## config.mk

```make
export PLATFORM = asap7
export DESIGN_NAME = relay_frame_ctrl
export DESIGN_NICKNAME = d
export VERILOG_FILES = /design/src/rtl/relay_frame_ctrl.sv
export SDC_FILE = /design/constraint.sdc
export NUM_CORES = 1
export LEC_CHECK = 0
export ABC_AREA = 1
export ABC_CLOCK_PERIOD_IN_PS = 555
export BUFFER_PORTS_ARGS = -buffer_cell BUFx2_ASAP7_75t_R
export CORE_MARGIN = 1
export CORE_UTILIZATION = 50
export CORNER = BC
export DETAILED_ROUTE_END_ITERATION = 16
export PLACE_DENSITY = 0.69
export SETUP_SLACK_MARGIN = 5.0
export SLEW_MARGIN = 20
export SYNTH_ARGS = -nofsm -noshare
export SYNTH_HDL_FRONTEND = slang
export SYNTH_SLANG_ARGS = --single-unit
```

## constraint.sdc

```tcl
# times in ps, capacitances in fF
create_clock -name clk -period 555 [get_ports clk]
set_input_delay 55.5 -clock clk [delete_from_list [all_inputs] [get_ports clk]]
set_output_delay 55.5 -clock clk [all_outputs]
set_load 0.5 [all_outputs]
```

## src/rtl/relay_frame_ctrl.sv

```systemverilog
// Frame capture controller: collects decoded bits into a right-aligned frame with idle timeout.
// Optional trailing parity bit check enabled by defining RELAY_FRAME_CTRL_PARITY_EN.
module relay_frame_ctrl #(
  parameter int TIMEOUT_CYCLES = 1024
) (
  input  logic        clk,
  input  logic        reset,
  input  logic        start,
  input  logic        abort,
  input  logic        mode_sel,
  input  logic [3:0]  frame_len,
  input  logic        frame_ack,
  input  logic [3:0]  dec_data,
  input  logic        dec_avail,
  output logic        dec_reset,
  output logic        dec_mode,
  output logic [15:0] frame_data,
  output logic        frame_valid,
  output logic        timeout_err,
  output logic        parity_err,
  output logic        busy
);

  localparam int IW = $clog2(TIMEOUT_CYCLES + 1);
  localparam logic [IW-1:0] TO_VAL = IW'(TIMEOUT_CYCLES);

  typedef enum logic [1:0] {S_IDLE, S_RECEIVE, S_DONE, S_ERROR} state_e;

  state_e        state_q, state_d;
  logic          mode_q, mode_d;
  logic [3:0]    len_q, len_d;
  logic [15:0]   data_q, data_d;
  logic [4:0]    cnt_q, cnt_d;
  logic [IW-1:0] idle_q, idle_d;
  logic [4:0]    len_eff;
  logic [IW-1:0] idle_inc;
  logic          bit_in;
`ifdef RELAY_FRAME_CTRL_PARITY_EN
  logic          par_q, par_d;
  logic          perr_q, perr_d;
`endif

  assign len_eff  = (len_q == 4'd0) ? 5'd16 : {1'b0, len_q};
  assign idle_inc = idle_q + IW'(1);
  assign bit_in   = |dec_data;

  always_comb begin
    state_d = state_q;
    mode_d  = mode_q;
    len_d   = len_q;
    data_d  = data_q;
    cnt_d   = cnt_q;
    idle_d  = idle_q;
`ifdef RELAY_FRAME_CTRL_PARITY_EN
    par_d   = par_q;
    perr_d  = perr_q;
`endif
    case (state_q)
      S_IDLE: begin
        if (start) begin
          state_d = S_RECEIVE;
          mode_d  = mode_sel;
          len_d   = frame_len;
          data_d  = '0;
          cnt_d   = '0;
          idle_d  = '0;
`ifdef RELAY_FRAME_CTRL_PARITY_EN
          par_d   = 1'b0;
          perr_d  = 1'b0;
`endif
        end
      end
      S_RECEIVE: begin
        // A bit arriving on the timeout cycle wins over the timeout.
        if (dec_avail) begin
          idle_d = '0;
`ifdef RELAY_FRAME_CTRL_PARITY_EN
          if (cnt_q == len_eff) begin
            perr_d  = par_q ^ bit_in;
            state_d = S_DONE;
          end else begin
            data_d = {data_q[14:0], bit_in};
            cnt_d  = cnt_q + 5'd1;
            par_d  = par_q ^ bit_in;
          end
`else
          data_d = {data_q[14:0], bit_in};
          cnt_d  = cnt_q + 5'd1;
          if (cnt_q + 5'd1 == len_eff) state_d = S_DONE;
`endif
        end else begin
          idle_d = idle_inc;
          if (idle_inc == TO_VAL) state_d = S_ERROR;
        end
      end
      S_DONE, S_ERROR: begin
        if (frame_ack) state_d = S_IDLE;
      end
      default: state_d = S_IDLE;
    endcase
    if (abort) begin
      state_d = S_IDLE;
`ifdef RELAY_FRAME_CTRL_PARITY_EN
      perr_d  = 1'b0;
`endif
    end
  end

  always_ff @(posedge clk or negedge reset) begin
    if (!reset) begin
      state_q <= S_IDLE;
      mode_q  <= 1'b0;
      len_q   <= '0;
      data_q  <= '0;
      cnt_q   <= '0;
      idle_q  <= '0;
`ifdef RELAY_FRAME_CTRL_PARITY_EN
      par_q   <= 1'b0;
      perr_q  <= 1'b0;
`endif
    end else begin
      state_q <= state_d;
      mode_q  <= mode_d;
      len_q   <= len_d;
      data_q  <= data_d;
      cnt_q   <= cnt_d;
      idle_q  <= idle_d;
`ifdef RELAY_FRAME_CTRL_PARITY_EN
      par_q   <= par_d;
      perr_q  <= perr_d;
`endif
    end
  end

  assign dec_reset   = (state_q != S_RECEIVE);
  assign dec_mode    = mode_q;
  assign frame_data  = data_q;
  assign frame_valid = (state_q == S_DONE);
  assign timeout_err = (state_q == S_ERROR);
  assign busy        = (state_q != S_IDLE);
`ifdef RELAY_FRAME_CTRL_PARITY_EN
  assign parity_err  = perr_q & (state_q == S_DONE);
`else
  assign parity_err  = 1'b0;
`endif

endmodule
```

## asap7_excerpts/config.mk

```make
# Some lines of asap7/config.mk
# A value set with ?= is a default, which the design's own settings replace.
export DONT_USE_CELLS          = *x1p*_ASAP7* *xp*_ASAP7*
export DONT_USE_CELLS          += SDF* ICG*
export IO_PLACER_H             ?= M4
export IO_PLACER_V             ?= M5
export PLACE_DENSITY ?= 0.60
export MIN_ROUTING_LAYER       ?= M2
export MIN_CLK_ROUTING_LAYER   ?= M4
export MAX_ROUTING_LAYER       ?= M7
```

## asap7_excerpts/tech.lef

```lef
# Some lines of asap7/lef/asap7_tech_1x_201209.lef
LAYER M2
  TYPE ROUTING ;
  DIRECTION HORIZONTAL ;
  WIDTH 0.018 ;
  PITCH 0.045 0.036 ;
END M2
LAYER M3
  TYPE ROUTING ;
  DIRECTION VERTICAL ;
  PITCH 0.036 ;
  WIDTH 0.018 ;
END M3
LAYER M4
  TYPE ROUTING ;
  DIRECTION HORIZONTAL ;
  PITCH 0.048 ;
  WIDTH 0.024 ;
END M4
LAYER M5
  TYPE ROUTING ;
  DIRECTION VERTICAL ;
  PITCH 0.048 ;
  WIDTH 0.024 ;
END M5
LAYER M6
  TYPE ROUTING ;
  DIRECTION HORIZONTAL ;
  PITCH 0.064 ;
  WIDTH 0.032 ;
END M6
LAYER M7
  TYPE ROUTING ;
  DIRECTION VERTICAL ;
  PITCH 0.064 ;
  WIDTH 0.032 ;
  TYPE ROUTING ;
  DIRECTION VERTICAL ;
END M7
# Some lines of asap7/lef/asap7sc7p5t_28_R_1x_220121a.lef
SITE asap7sc7p5t
  CLASS CORE ;
  SIZE 0.054 BY 0.270 ;
END asap7sc7p5t
```

## asap7_excerpts/setRC.tcl

```tcl
# Some lines of asap7/setRC.tcl
# kohm/um and fF/um, for estimates until the routed wires are extracted.
set_layer_rc -layer M2 -resistance 4.62311E-02 -capacitance 1.84542E-01
set_layer_rc -layer M3 -resistance 3.63251E-02 -capacitance 1.53955E-01
set_layer_rc -layer M4 -resistance 2.03083E-02 -capacitance 1.89434E-01
set_layer_rc -layer M5 -resistance 1.93005E-02 -capacitance 1.71593E-01
set_layer_rc -layer M6 -resistance 1.18619E-02 -capacitance 1.76146E-01
set_layer_rc -layer M7 -resistance 1.25311E-02 -capacitance 1.47030E-01
set_wire_rc -signal -resistance 3.23151E-02 -capacitance 1.73323E-01
set_wire_rc -clock -resistance 5.13971E-02 -capacitance 1.44549E-01
```

## asap7_excerpts/cells.lib

```liberty
/* An excerpt, not the whole library; the values are those that the flow read. It holds, for a
   selection of cell families, the type with the most instances after synthesis of the first run.
   Some cells of the worst setup path after layout of the first run are included. Delay tables are
   given for some arcs of that path, cut to the rows and columns near its slews and loads. Where
   several tables fit an arc's edges, the slowest sets its delay; tables that set no delay on this
   path are left out. Units and nominal conditions, the same in each file, are given once.
   Everything else is left out. */
/* asap7/lib/NLDM/asap7sc7p5t_AO_RVT_FF_nldm_211120.lib.gz */
library (asap7sc7p5t_AO_RVT_FF_nldm_211120) {
  delay_model : table_lookup;
  capacitive_load_unit (1,ff);
  leakage_power_unit : "1pW";
  time_unit : "1ps";
  voltage_unit : "1V";
  nom_temperature : 0;
  nom_voltage : 0.77;
  operating_conditions (PVT_0P77V_0C) {
    process : 1;
    temperature : 0;
    voltage : 0.77;
  }
  lu_table_template (delay_template_7x7_x1) {
    variable_1 : input_net_transition;
    variable_2 : total_output_net_capacitance;
  }
  cell (AO21x1_ASAP7_75t_R) {
    area : 0.08748;
    pin (Y) {
      direction : output;
      function : "(A1 * A2) + (B)";
      max_capacitance : 46.08;
      timing () {
        related_pin : "B";
        timing_sense : positive_unate;
        timing_type : combinational;
        when : "(!A1 * A2)";
        cell_rise (delay_template_7x7_x1) {
          index_1 ("10, 20");
          index_2 ("0.72, 1.44, 2.88");
          values ( \
            "11.8318, 13.9384, 17.8686", \
            "13.9533, 16.1035, 20.0729" \
          );
        }
      }
    }
    pin (A1) {
      direction : input;
      capacitance : 0.620008;
    }
    pin (A2) {
      direction : input;
      capacitance : 0.634173;
    }
    pin (B) {
      direction : input;
      capacitance : 0.634463;
    }
  }
}
/* asap7/lib/NLDM/asap7sc7p5t_INVBUF_RVT_FF_nldm_220122.lib.gz */
library (asap7sc7p5t_INVBUF_RVT_FF_nldm_211120) {
  lu_table_template (delay_template_7x7_x1) {
    variable_1 : input_net_transition;
    variable_2 : total_output_net_capacitance;
  }
  cell (INVx1_ASAP7_75t_R) {
    area : 0.04374;
    leakage_power () {
      value : 32.6162;
    }
    pin (Y) {
      direction : output;
      function : "!A";
      max_capacitance : 46.08;
    }
    pin (A) {
      direction : input;
      capacitance : 0.683716;
    }
  }
  cell (INVx2_ASAP7_75t_R) {
    area : 0.05832;
    pin (Y) {
      direction : output;
      function : "!A";
      max_capacitance : 92.16;
      timing () {
        related_pin : "A";
        timing_sense : negative_unate;
        timing_type : combinational;
        cell_rise (delay_template_7x7_x1) {
          index_1 ("20, 40, 80, 160");
          index_2 ("2.88, 5.76, 11.52");
          values ( \
            "11.2629, 15.8389, 23.4689", \
            "14.9511, 21.1601, 30.3434", \
            "20.1642, 28.4331, 40.8575", \
            "27.3995, 38.5863, 55.3843" \
          );
        }
      }
    }
    pin (A) {
      direction : input;
      capacitance : 1.32045;
    }
  }
}
/* asap7/lib/NLDM/asap7sc7p5t_SIMPLE_RVT_FF_nldm_211120.lib.gz */
library (asap7sc7p5t_SIMPLE_RVT_FF_nldm_250407) {
  lu_table_template (delay_template_7x7) {
    variable_1 : input_net_transition;
    variable_2 : total_output_net_capacitance;
  }
  cell (AND3x1_ASAP7_75t_R) {
    area : 0.08748;
    pin (Y) {
      direction : output;
      function : "(A * B * C)";
      max_capacitance : 46.08;
      timing () {
        related_pin : "A";
        timing_sense : positive_unate;
        timing_type : combinational;
        cell_rise (delay_template_7x7) {
          index_1 ("40, 80");
          index_2 ("0.72, 1.44, 2.88");
          values ( \
            "23.2598, 25.891, 30.4629", \
            "28.0943, 30.7526, 35.2763" \
          );
        }
      }
    }
    pin (A) {
      direction : input;
      capacitance : 0.653322;
    }
    pin (B) {
      direction : input;
      capacitance : 0.612447;
    }
    pin (C) {
      direction : input;
      capacitance : 0.645417;
    }
  }
  cell (NAND2x1_ASAP7_75t_R) {
    area : 0.08748;
    cell_leakage_power : 73.0228;
    leakage_power () {
      value : 73.0228;
    }
    pin (Y) {
      direction : output;
      function : "(!A) + (!B)";
      max_capacitance : 46.08;
    }
    pin (A) {
      direction : input;
      capacitance : 1.07898;
    }
    pin (B) {
      direction : input;
      capacitance : 1.08055;
    }
  }
  cell (NOR2x2_ASAP7_75t_R) {
    area : 0.1458;
    pin (Y) {
      direction : output;
      function : "(!A * !B)";
      max_capacitance : 92.16;
      timing () {
        related_pin : "A";
        timing_sense : negative_unate;
        timing_type : combinational;
        cell_fall (delay_template_7x7) {
          index_1 ("20, 40, 80");
          index_2 ("5.76, 11.52, 23.04, 46.08");
          values ( \
            "16.8879, 23.7455, 37.2477, 64.1424", \
            "21.8272, 29.9906, 43.7167, 70.5953", \
            "28.4557, 39.1611, 55.9979, 83.5882" \
          );
        }
      }
    }
    pin (A) {
      direction : input;
      capacitance : 2.10831;
    }
    pin (B) {
      direction : input;
      capacitance : 2.22658;
    }
  }
}
/* asap7/lib/NLDM/asap7sc7p5t_SEQ_RVT_FF_nldm_220123.lib */
library (asap7sc7p5t_SEQ_RVT_FF_nldm_220123) {
  lu_table_template (delay_template_7x7) {
    variable_1 : input_net_transition;
    variable_2 : total_output_net_capacitance;
  }
  cell (DFFASRHQNx1_ASAP7_75t_R) {
    area : 0.37908;
    leakage_power () {
      value : 190.671;
    }
    pin (QN) {
      direction : output;
      function : "IQN";
      max_capacitance : 46.08;
      timing () {
        related_pin : "CLK";
        timing_sense : non_unate;
        timing_type : rising_edge;
        cell_rise (delay_template_7x7) {
          index_1 ("20, 40");
          index_2 ("5.76, 11.52");
          values ( \
            "60.2201, 76.7139", \
            "64.1477, 80.6348" \
          );
        }
      }
    }
    pin (CLK) {
      direction : input;
      capacitance : 0.503152;
    }
    pin (D) {
      direction : input;
      capacitance : 0.623429;
    }
    pin (RESETN) {
      direction : input;
      capacitance : 0.802909;
    }
    pin (SETN) {
      direction : input;
      capacitance : 1.16446;
    }
    ff (IQN,IQNN) {
      clear : "!SETN";
      clocked_on : "CLK";
      next_state : "!D";
      preset : "!RESETN";
    }
  }
}
```

**Cells and area after synthesis of the first run, for the excerpt's cell types**

Cells by type:

| cell | number | area of all instances (um^2) |
|---|---|---|
| INVx1 | 41 | 1.793 |
| DFFASRHQNx1 | 39 | 14.784 |
| NAND2x1 | 23 | 2.012 |
| AO21x1 | 21 | 1.837 |
| AND3x1 | 19 | 1.662 |
| NOR2x2 | 4 | 0.583 |
| INVx2 | 4 | 0.233 |
| other types (26) | 98 | 11.256 |
| total | 249 | 34.161 |

**Worst setup path after layout of the first run, arc by arc**

Extracted parasitics: loads include the wires, and delays are computed at the effective capacitance, not at the whole load.

- Path kind: flip-flop to flip-flop
- Launch clock arrival: 39.1 ps

Arcs:

| cell | timing arc | transitions | input wire delay (ps) | slew at the input (ps) | fanout | output load (fF) | arc delay (ps) | arrival at the output (ps) |
|---|---|---|---|---|---|---|---|---|
| DFFASRHQNx1 | CLK to QN | rise to rise | 0.0 | 27.7 | 9 | 10.28 | 74.3 | 113.4 |
| NAND2x2 | B to Y | rise to fall | 0.4 | 72.5 | 3 | 3.17 | 15.0 | 128.9 |
| NOR2x1 | B to Y | fall to rise | 0.1 | 21.8 | 11 | 11.92 | 39.2 | 168.2 |
| NOR2x2 | A to Y | rise to fall | 1.1 | 76.0 | 26 | 19.94 | 47.7 | 217.0 |
| INVx2 | A to Y | fall to rise | 5.0 | 74.2 | 14 | 11.41 | 38.1 | 260.1 |
| AND3x1 | A to Y | rise to rise | 2.0 | 51.9 | 1 | 0.77 | 24.9 | 286.9 |
| AO21x1 | B to Y | rise to rise | 0.1 | 10.4 | 1 | 0.75 | 12.0 | 299.0 |

- Arrival: 299.1 ps
- Data required time: 581.6 ps
- Slack: 282.5 ps

==> results.toml, run 1 <==
[logic_synthesis]
synth-async-reset-ratio_pct = 100
synth.avg_cell_area_sq_um = 0.137
netlist_instances = 249
yosys.area.top_type = "DFFASRHQNx1"
ys.flop_type = "DFFASRHQNx1"
syn_area_sq_um = 34.2
ys_ff_latch = 39
yosysWarnings = 1
ys_seq_area_share_pct = 43.3
synth_top_cell_area_share_pct = 43.3
synth_cell_type_count = 33
synthTopCellsByArea = "DFFASRHQNx1 43%, NAND2x1 5.9%, AO21x1 5.4%"

[cells_and_area]
layout_common_cells = "41 x INVx1, 40 x BUFx2, 39 x DFFASRHQNx1, 39 x TIEHIx1, 23 x NAND2x1"
final_util_pct = 60.2
antenna_cells = 0
num-fill-cells = 412
final_cells = 381
fin_nets = 335
drive_above_1_share_pct = 22.7
layout_commonest_cell = "INVx1"
seqCellArea_sq_um = 14.8
area_delta_synth_final_pct = 17.2
multi_input_area_sq_um = 16.3

[place]
dp_cells = 373
gp_congestion = 0.516
dp_hpwl_um = 441
port_buffers = 35

[route]
drt-m2-wl_um = 245
drt-vias-per-instance = 6.14
dr.max_layer_used = "M5"
dr.pass1.iters = 2
final_antenna_net_count = 0
wl_um = 586
wl_m3_um = 289
num_vias = 2339
drt_iter0_drc = 22
m4_length_um = 38
drc = 0
wl_per_cell_um = 1.54

[sta]
tightest_slew_ps = 129
fin_tns_setup_ps = 0
setup_viol = 0
drv_slew = 0
fin_crit_sh_pct = 49.1
whs_ps = 25.0
skew_ps = 3.49
finalHoldViolations = 0
layout_min_cycle_time_ps = 272
slew_headroom_pct = 59.7
grt_setup_unrepaired = "false"
fmax_ghz = 3.67

[clock_tree]
tritoncts = "built"
postCtsHoldBufs = 0
clkLatencyLatePin_ps = 39
cts.sinks = 39
cts_resized = 0
cts_buffers = 5
htree_levels = 2
cts.path.max_buffers = 2
cts_setup_buffers = 0
root_buffer = "BUFx2"
clkTransAtPathRegs_ps = 28

[power_and_ir_drop]
power_per_cell_area_mw_per_mm2 = 9650
share_comb_of_total_power_pct = 48.0
power_leakage_nw = 18.7
power_frac_clock_pct = 18.2
sequentialPowerShare_pct = 33.8
power_switching_w = 0.000183
ir_drop_uv = 2060
p_int_w = 0.000203
power_w = 0.000386
switching_share_pct = 47.4

[critical_path]
critPathLaunchType = "register"
cp.arrival_ps = 299
r2r_cells = 6
cpPeakStageDelay_ps = 74
critPathSlowestCell = "DFFASRHQNx1"
path_max_fanout = 26
path_cells = "NAND2x2, NOR2x1, NOR2x2, INVx2, AND3x1, AO21x1"
cp_top_family = "simple AND/OR/NAND/NOR gates"
rr_startpoint = "state_q[1]"
crit_type = "register to register"
r2r-end = "frame_data[8]"
r2r_slack_ps = 283
critPathBufInv = 1
critPathCaptureType = "register"
required_ps = 582

[die]
ios = 37
fp.dieH_um = 10.3
start_util_pct = 51.4
fp.coreArea_sq_um = 66.5
num_rows = 30
die_width_um = 10.3
die_area_sq_um = 105

[global_routing]
overflow = 0
track_usage_pct = 7.12
grt_pass1_vias = 2231
grt_max_degree = 40
grt_first_pass_wirelength_um = 1010

[hold_path]
hold_path_end = "dec_mode"
hold-path-cell-count = 2
hp-class = "input pin to register"
min_from = "mode_sel"

[status]
status = "completed"

[flow_run]
max_cap_viol_count = 0
per-layer routing:
layer,track usage (%),vias up
M2,16.1,1327
M4,2.40,16
M5,1.56,0
M6,0,0
M7,0,-
M3,14.6,90
M1,-,906
sequential cells by signal, indices dropped and copies added, names as in the netlist:
register,flops
dec_mode,1
len_q,4
cnt_q,5
frame_data,16
idle_q,11
state_q,2
power groups by stage:
stage	clock network (W)	logic, W	registers, W
after floorplan	0	0.000182	0.000121
after global placement	0	0.000186	0.000133
after detailed placement	0	0.000186	0.000133
after CTS	0.0000711	0.000186	0.000131
after global routing	0.0000738	0.000196	0.000133
final	0.0000702	0.000185	0.000131
kinds of logic (layout without fill, tap and decap cells):
logic type / count (synthesis) / in the layout / synth area share, %
simple gates: 89 / 89 / 26.5
compound gates: 60 / 60 / 19.2
buf+inv: 55 / 89 / 8.88
flops: 39 / 39 / 43.3
xor+xnor: 4 / 4 / 1.88
other cells: 2 / 40 / 0.256
worst max path at each step:
stage	slack (ps)	from	end	cells after the start
finish	283	state_q[1]	frame_data[8]	6
global route	271	state_q[1]	frame_data[11]	6
CTS	286	state_q[1]	frame_data[12]	6
detailed placement	291	state_q[1]	frame_data[12]	6
global placement	293	state_q[1]	frame_data[12]	6
floorplan	363	state_q[0]	frame_data[7]	7
stage by stage:
stage	setup slack, ps	instance area (sq um)
detailed placement	291	39.2
finish	283	40.1
CTS	286	40.1
floorplan	363	35.8
global route	271	40.1
global placement	293	39.2
cells in the mapped netlist (4+ instances only):
master       count
AO32x1           6
NAND2x2          5
INVx1           41
NOR2x2           4
NAND2x1         23
OAI21x1         12
AND3x1          19
DFFASRHQNx1     39
INVx2            4
AO21x1          21
BUFx2            5
AO22x1           5
NAND3x1          7
AOI21x1         10
NOR2x1          21
worst reg2reg max path, stage by stage, from the launching register on:
cell and delay, ps:
DFFASRHQNx1 74, NAND2x2 15, NOR2x1 39, NOR2x2 49
INVx2 43, AND3x1 27, AO21x1 12
area by class of cell:
cell class,instances,share of cell area (%)
timing repair buffer,35,6.37
clock buffer,7,1.93
multi-input combinational,153,40.6
inverter,46,5.28
tap,60,4.37
sequential,39,36.9
tie,40,4.37
clock inverter,1,0.182
(Power assumes the default switching activity.)
==> inputs of run 2 (changes only) <==
Settings changed: ABC_AREA 1 to 0, ABC_CLOCK_PERIOD_IN_PS 555 to 265, PLACE_DENSITY 0.69 to 0.7.
Clock period 555 ps to 265 ps, I/O delays scaled along.
==> run 2 against run 1 <==
Against the previous run:
- utilization rose by 2.1 points
- hold slack got worse by 23 ps
- largest cell class is now flip-flops and latches
- highest routed layer unchanged
- fmax increased by 27%
- clock power rose by 95%
- setup slack got worse by 230 ps
- combinational power up 19%
- sequential share of layout area increased by 4.0 points
- largest power group is now sequential cells
- non-clock buffer count grew 8
- count of clock-buffer cells in the layout unchanged
- first-iteration DRC count grew to 2.7 times the previous value
- area after synthesis shrank 13%
==> results.toml, run 2 <==
[status]
status = "completed"

[route]
drc = 0
m4_length_um = 53
num_vias = 2114
final_antenna_net_count = 0
wl_um = 523
wl_per_cell_um = 1.53
dr.pass1.iters = 4
drt-vias-per-instance = 6.20
wl_m3_um = 245
drt-m2-wl_um = 211
drt_iter0_drc = 60

[cells_and_area]
fin_nets = 299
final_util_pct = 62.3
antenna_cells = 0
layout_commonest_cell = "BUFx2"
drive_above_1_share_pct = 29.5
layout_common_cells = "46 x BUFx2, 39 x DFFASRHQNx1, 39 x TIEHIx1, 32 x INVx1, 20 x AO21x1"
num-fill-cells = 335
final_cells = 341
largest_reg_flops = 16
area_delta_synth_final_pct = 21.4

[critical_path]
crit_type = "register to register"
path_cells = "INVx1, AND3x1, NOR2x1, BUFx3, OR3x1, AND2x2"
critPathSlowestCell = "DFFASRHQNx1"
required_ps = 304
critPathBufInv = 2
critPathLaunchType = "register"
cp_top_family = "simple AND/OR/NAND/NOR gates"
critPathCaptureType = "register"
cpPeakStageDelay_ps = 67
cp.arrival_ps = 253
path_max_fanout = 28

[power_and_ir_drop]
power_per_cell_area_mw_per_mm2 = 16600
power_w = 0.000598
switching_share_pct = 38.7
power_leakage_nw = 17.0
p_int_w = 0.000367
sequentialPowerShare_pct = 40.4
ir_drop_uv = 4410
power_frac_clock_pct = 22.8
power_switching_w = 0.000231
share_comb_of_total_power_pct = 36.8

[flow_run]
max_cap_viol_count = 0

[sta]
setup_viol = 0
drv_slew = 0
tightest_slew_ps = 133
fin_tns_setup_ps = 0
fmax_ghz = 4.67
grt_setup_unrepaired = "false"
slew_headroom_pct = 58.5
skew_ps = 3.21
layout_min_cycle_time_ps = 214
fin_crit_sh_pct = 80.8
finalHoldViolations = 0

[global_routing]
grt_first_pass_wirelength_um = 861
track_usage_pct = 6.93
overflow = 0
grt_max_degree = 40
grt_pass1_vias = 1926

[logic_synthesis]
synth_commonest_cells = "39 x DFFASRHQNx1, 32 x INVx1, 20 x AO21x1, 18 x AND3x1"
netlist_instances = 207
syn_area_sq_um = 29.8
ys_ff_latch = 39
yosysWarnings = 1
synth-async-reset-ratio_pct = 100
synth.avg_cell_area_sq_um = 0.144
yosys.area.top_type = "DFFASRHQNx1"
ys_seq_area_share_pct = 49.7
yosysMostFrequentCell = "DFFASRHQNx1"
ys.flop_type = "DFFASRHQNx1"
synth_cell_type_count = 31
synthTopCellsByArea = "DFFASRHQNx1 50%, AO21x1 5.9%, AND3x1 5.3%"
synth_top_cell_area_share_pct = 49.7

[clock_tree]
cts_resized = 0
cts_buffers = 5
clkLatencyLatePin_ps = 39
cts.sinks = 39
clkTransAtPathRegs_ps = 26
cts.path.max_buffers = 2
root_buffer = "BUFx2"
htree_levels = 2
tritoncts = "built"

[place]
dp_cells = 327
port_buffers = 35
dp_hpwl_um = 377
gp_congestion = 0.514

[die]
ios = 37
fp.coreArea_sq_um = 58.0
fp.dieH_um = 9.72
start_util_pct = 51.4
die_area_sq_um = 94.4
num_rows = 28
die_width_um = 9.72

[hold_path]
hp-class = "input pin to register"
[run 2: changes by cell type after synthesis, moves of 5 or more]
cell and delta:
OAI21x1 -6, AOI21x1 -9, INVx1 -9, AO22x1 -5, AND2x2 +9, OR3x1 +7
NAND3x1 -7, NAND2x2 -5, NAND2x1 -18, NOR2x1 -10
[run 2: per-stage QoR]
stage / area (sq um) / hold slack (ps) / setup WS, ps
floorplan: 31.4 / 9.60 / 66.6
detailed placement: 34.9 / 35.0 / 55.9
global placement: 34.9 / 35.0 / 57.0
CTS: 36.1 / 1.61 / 51.7
finish: 36.1 / 2.08 / 50.9
global route: 36.1 / 0.583 / 42.0
[run 2: area by class of cell]
cell class / count / area, sq um / share of cell area (%)
repair buffers: 43 / 3.16 / 8.76
inverters: 32 / 1.40 / 3.87
tie cells: 40 / 1.75 / 4.84
multi-input cells: 123 / 12.6 / 34.9
clock inverters: 1 / 0.0875 / 0.242
clock buffers: 7 / 0.714 / 1.98
flip-flops and latches: 39 / 14.8 / 40.9
well taps: 56 / 1.63 / 4.52
[run 2: final timing paths]
check | startpoint | endpoint | slack [ps] | cells past startpoint
setup / recovery | state_q[0] | cnt_q[1] | 51 | 6
hold reg to reg | idle_q[7] | idle_q[7] | 41 | 1
min in group asynchronous | reset | frame_data[0] | 5 | 1
hold / removal | abort | state_q[0] | 2 | 3
max in group asynchronous | reset | idle_q[10] | 231 | 1
setup reg to reg | state_q[0] | cnt_q[1] | 51 | 6
[run 2: cells by family (layout without fill, tap and decap cells)]
group           Yosys count  after routing  share of synthesized area, %
compound gates           44             44                          15.6
xor+xnor                  9              9                          4.85
buf+inv                  43             83                          7.74
flops                    39             39                          49.7
other cells               2             40                         0.294
simple gates             70             70                          21.9
[run 2: metal layers]
metal / global-route usage (%) / part of all wire [%]
M7: 0 / 0
M6: 0 / 0
M5: 2.02 / 2.3
M4: 3.25 / 10
M3: 12.9 / 47
M2: 15.9 / 40
[run 2: worst reg2reg max path, stage by stage, from the launching register on]
cell and delay (ps):
DFFASRHQNx1 67, INVx1 29, AND3x1 32, NOR2x1 12, BUFx3 28, OR3x1 31
AND2x2 15
[run 2: repair_timing]
action	4_1_cts	5_1_grt
endpoints found under the setup margin	0	0
setup buffers	0	0
endpoints found under the hold margin	6	0
hold buffers	6	0
[run 2: power by group through the flow]
stage	Combinational, W	Clock [W]	Sequential, W
floorplan	0.000209	0	0.000226
global placement	0.000217	0	0.000246
detailed placement	0.000218	0	0.000247
CTS	0.000221	0.000139	0.000242
global route	0.000231	0.000145	0.000245
finish	0.000220	0.000137	0.000242
==> inputs of run 3 (changes only) <==
Settings changed: ABC_CLOCK_PERIOD_IN_PS 265 to 220.
Clock period 265 ps to 220 ps, I/O delays scaled along.
==> run 3 against run 2 <==
Against the previous run:
- the flow now finishes with violations (negative hold slack)
- non-clock buffer count up 9
- design area up 2.1%
- die area is the same
- critical path depth fell by 1
- hold slack worse by 3.5 ps
- register-to-register slack got worse by 28 ps
- sequential power rose by 12%
- first-iteration DRC count is 52% lower
- total power grew 25%
==> results.toml, run 3 (synthesized netlist as in run 2, its figures left out) <==
[critical_path]
path_cells = "OR5x1, OR2x4, OR4x1, XNOR2x2, AND2x2"
cp.arrival_ps = 224
critPathLaunchType = "register"
cp_top_family = "simple AND/OR/NAND/NOR gates"
cpPeakStageDelay_ps = 53
critPathSlowestCell = "DFFASRHQNx1"
critPathCaptureType = "register"
path_max_fanout = 3
critPathBufInv = 0
required_ps = 247
crit_type = "register to register"

[power_and_ir_drop]
p_int_w = 0.000458
power_per_cell_area_mw_per_mm2 = 20200
power_leakage_nw = 17.9
switching_share_pct = 38.5
power_w = 0.000745
ir_drop_uv = 4910
power_frac_clock_pct = 22.4
power_switching_w = 0.000287
sequentialPowerShare_pct = 36.5
share_comb_of_total_power_pct = 41.1

[global_routing]
track_usage_pct = 6.85
overflow = 0
grt_first_pass_wirelength_um = 861
grt_max_degree = 40
grt_pass1_vias = 1949

[die]
die_area_sq_um = 94.4
die_width_um = 9.72
fp.coreArea_sq_um = 58.0
ios = 37
start_util_pct = 51.4
fp.dieH_um = 9.72
num_rows = 28

[clock_tree]
tritoncts = "built"
root_buffer = "BUFx2"
htree_levels = 2
cts.path.max_buffers = 2
cts_setup_buffers = 0
cts.sinks = 39
clkTransAtPathRegs_ps = 28
clkLatencyLatePin_ps = 39
cts_buffers = 5

[route]
wl_um = 514
num_vias = 2116
wl_per_cell_um = 1.47
drc = 0
final_antenna_net_count = 0
drt_iter0_drc = 29
dr.pass1.iters = 3
drt-vias-per-instance = 6.05

[status]
violations = "negative hold slack"
status = "complete, but fails checks"

[cells_and_area]
fin_nets = 308
layout_commonest_cell = "BUFx2"
final_util_pct = 63.7
drive_above_1_share_pct = 31.6
area_delta_synth_final_pct = 23.9
largest_reg_flops = 16
layout_common_cells = "47 x BUFx2, 39 x DFFASRHQNx1, 39 x TIEHIx1, 32 x INVx1, 20 x AO21x1"
antenna_cells = 0

[place]
gp_congestion = 0.522
dp_hpwl_um = 369
port_buffers = 35

[flow_run]
max_cap_viol_count = 0

[sta]
layout_min_cycle_time_ps = 197
drv_slew = 0
fin_crit_sh_pct = 89.6
grt_setup_unrepaired = "false"
whs_ps = -1.42
fin_tns_setup_ps = 0
finalHoldViolations = 1
skew_ps = 3.22
tightest_slew_ps = 130
fmax_ghz = 5.07
setup_viol = 0
slew_headroom_pct = 59.4

[hold_path]
hp-class = "input pin to async pin"
[run 3: what timing repair did]
action,4_1_cts,5_1_grt
resized for setup,0,0
setup endpoints to repair,0,0
hold endpoints to repair,7,0
hold buffers,7,0
[run 3: layout make-up]
cell class | instances | area (sq um)
Tie cell | 40 | 1.75
Sequential cell | 39 | 14.8
Clock inverter | 1 | 0.0875
Timing Repair Buffer | 52 | 3.94
Fill cell | 324 | 21.1
Clock buffer | 7 | 0.714
Tap cell | 56 | 1.63
Multi-Input combinational cell | 123 | 12.6
Inverter | 32 | 1.40
[run 3: power groups by stage]
stage	Sequential [W]	Clock, W	Combinational, W
detailed placement	0.000278	0	0.000302
finish	0.000272	0.000167	0.000307
global placement	0.000278	0	0.000301
floorplan	0.000272	0	0.000252
global route	0.000275	0.000174	0.000321
CTS	0.000272	0.000167	0.000306
[run 3: metrics by stage]
stage               area, sq um  std cells  worst slack, ps
floorplan                  31.4        245             21.6
global placement           35.6        335             28.0
detailed placement         35.6        335             26.7
CTS                        36.9        350             23.0
global route               36.9        350             16.8
finish                     36.9        350             22.8
[run 3: worst paths after layout]
path	startpoint	end	slack, ps	cells after the start
setup / recovery	idle_q[3]	idle_q[10]	23	5
hold / removal	reset	dec_mode	-1	1
setup reg to reg	idle_q[3]	idle_q[10]	23	5
hold reg to reg	cnt_q[4]	cnt_q[4]	41	1
max in group asynchronous	reset	idle_q[7]	191	1
min in group clk	frame_len[0]	len_q[0]	4	3
[run 3: worst register-to-register path, stage by stage (launching register included)]
cell	delay, ps
DFFASRHQNx1	53
OR5x1	40
OR2x4	27
OR4x1	30
XNOR2x2	22
AND2x2	14
[run 3: metal layers]
metal	vias up	track usage (%)	routed length, um
M7	-	0	0
M6	0	0	0
M5	0	2.15	15
M4	23	3.04	46
M3	115	12.8	244
M2	1155	15.6	207
M1	823	-	-
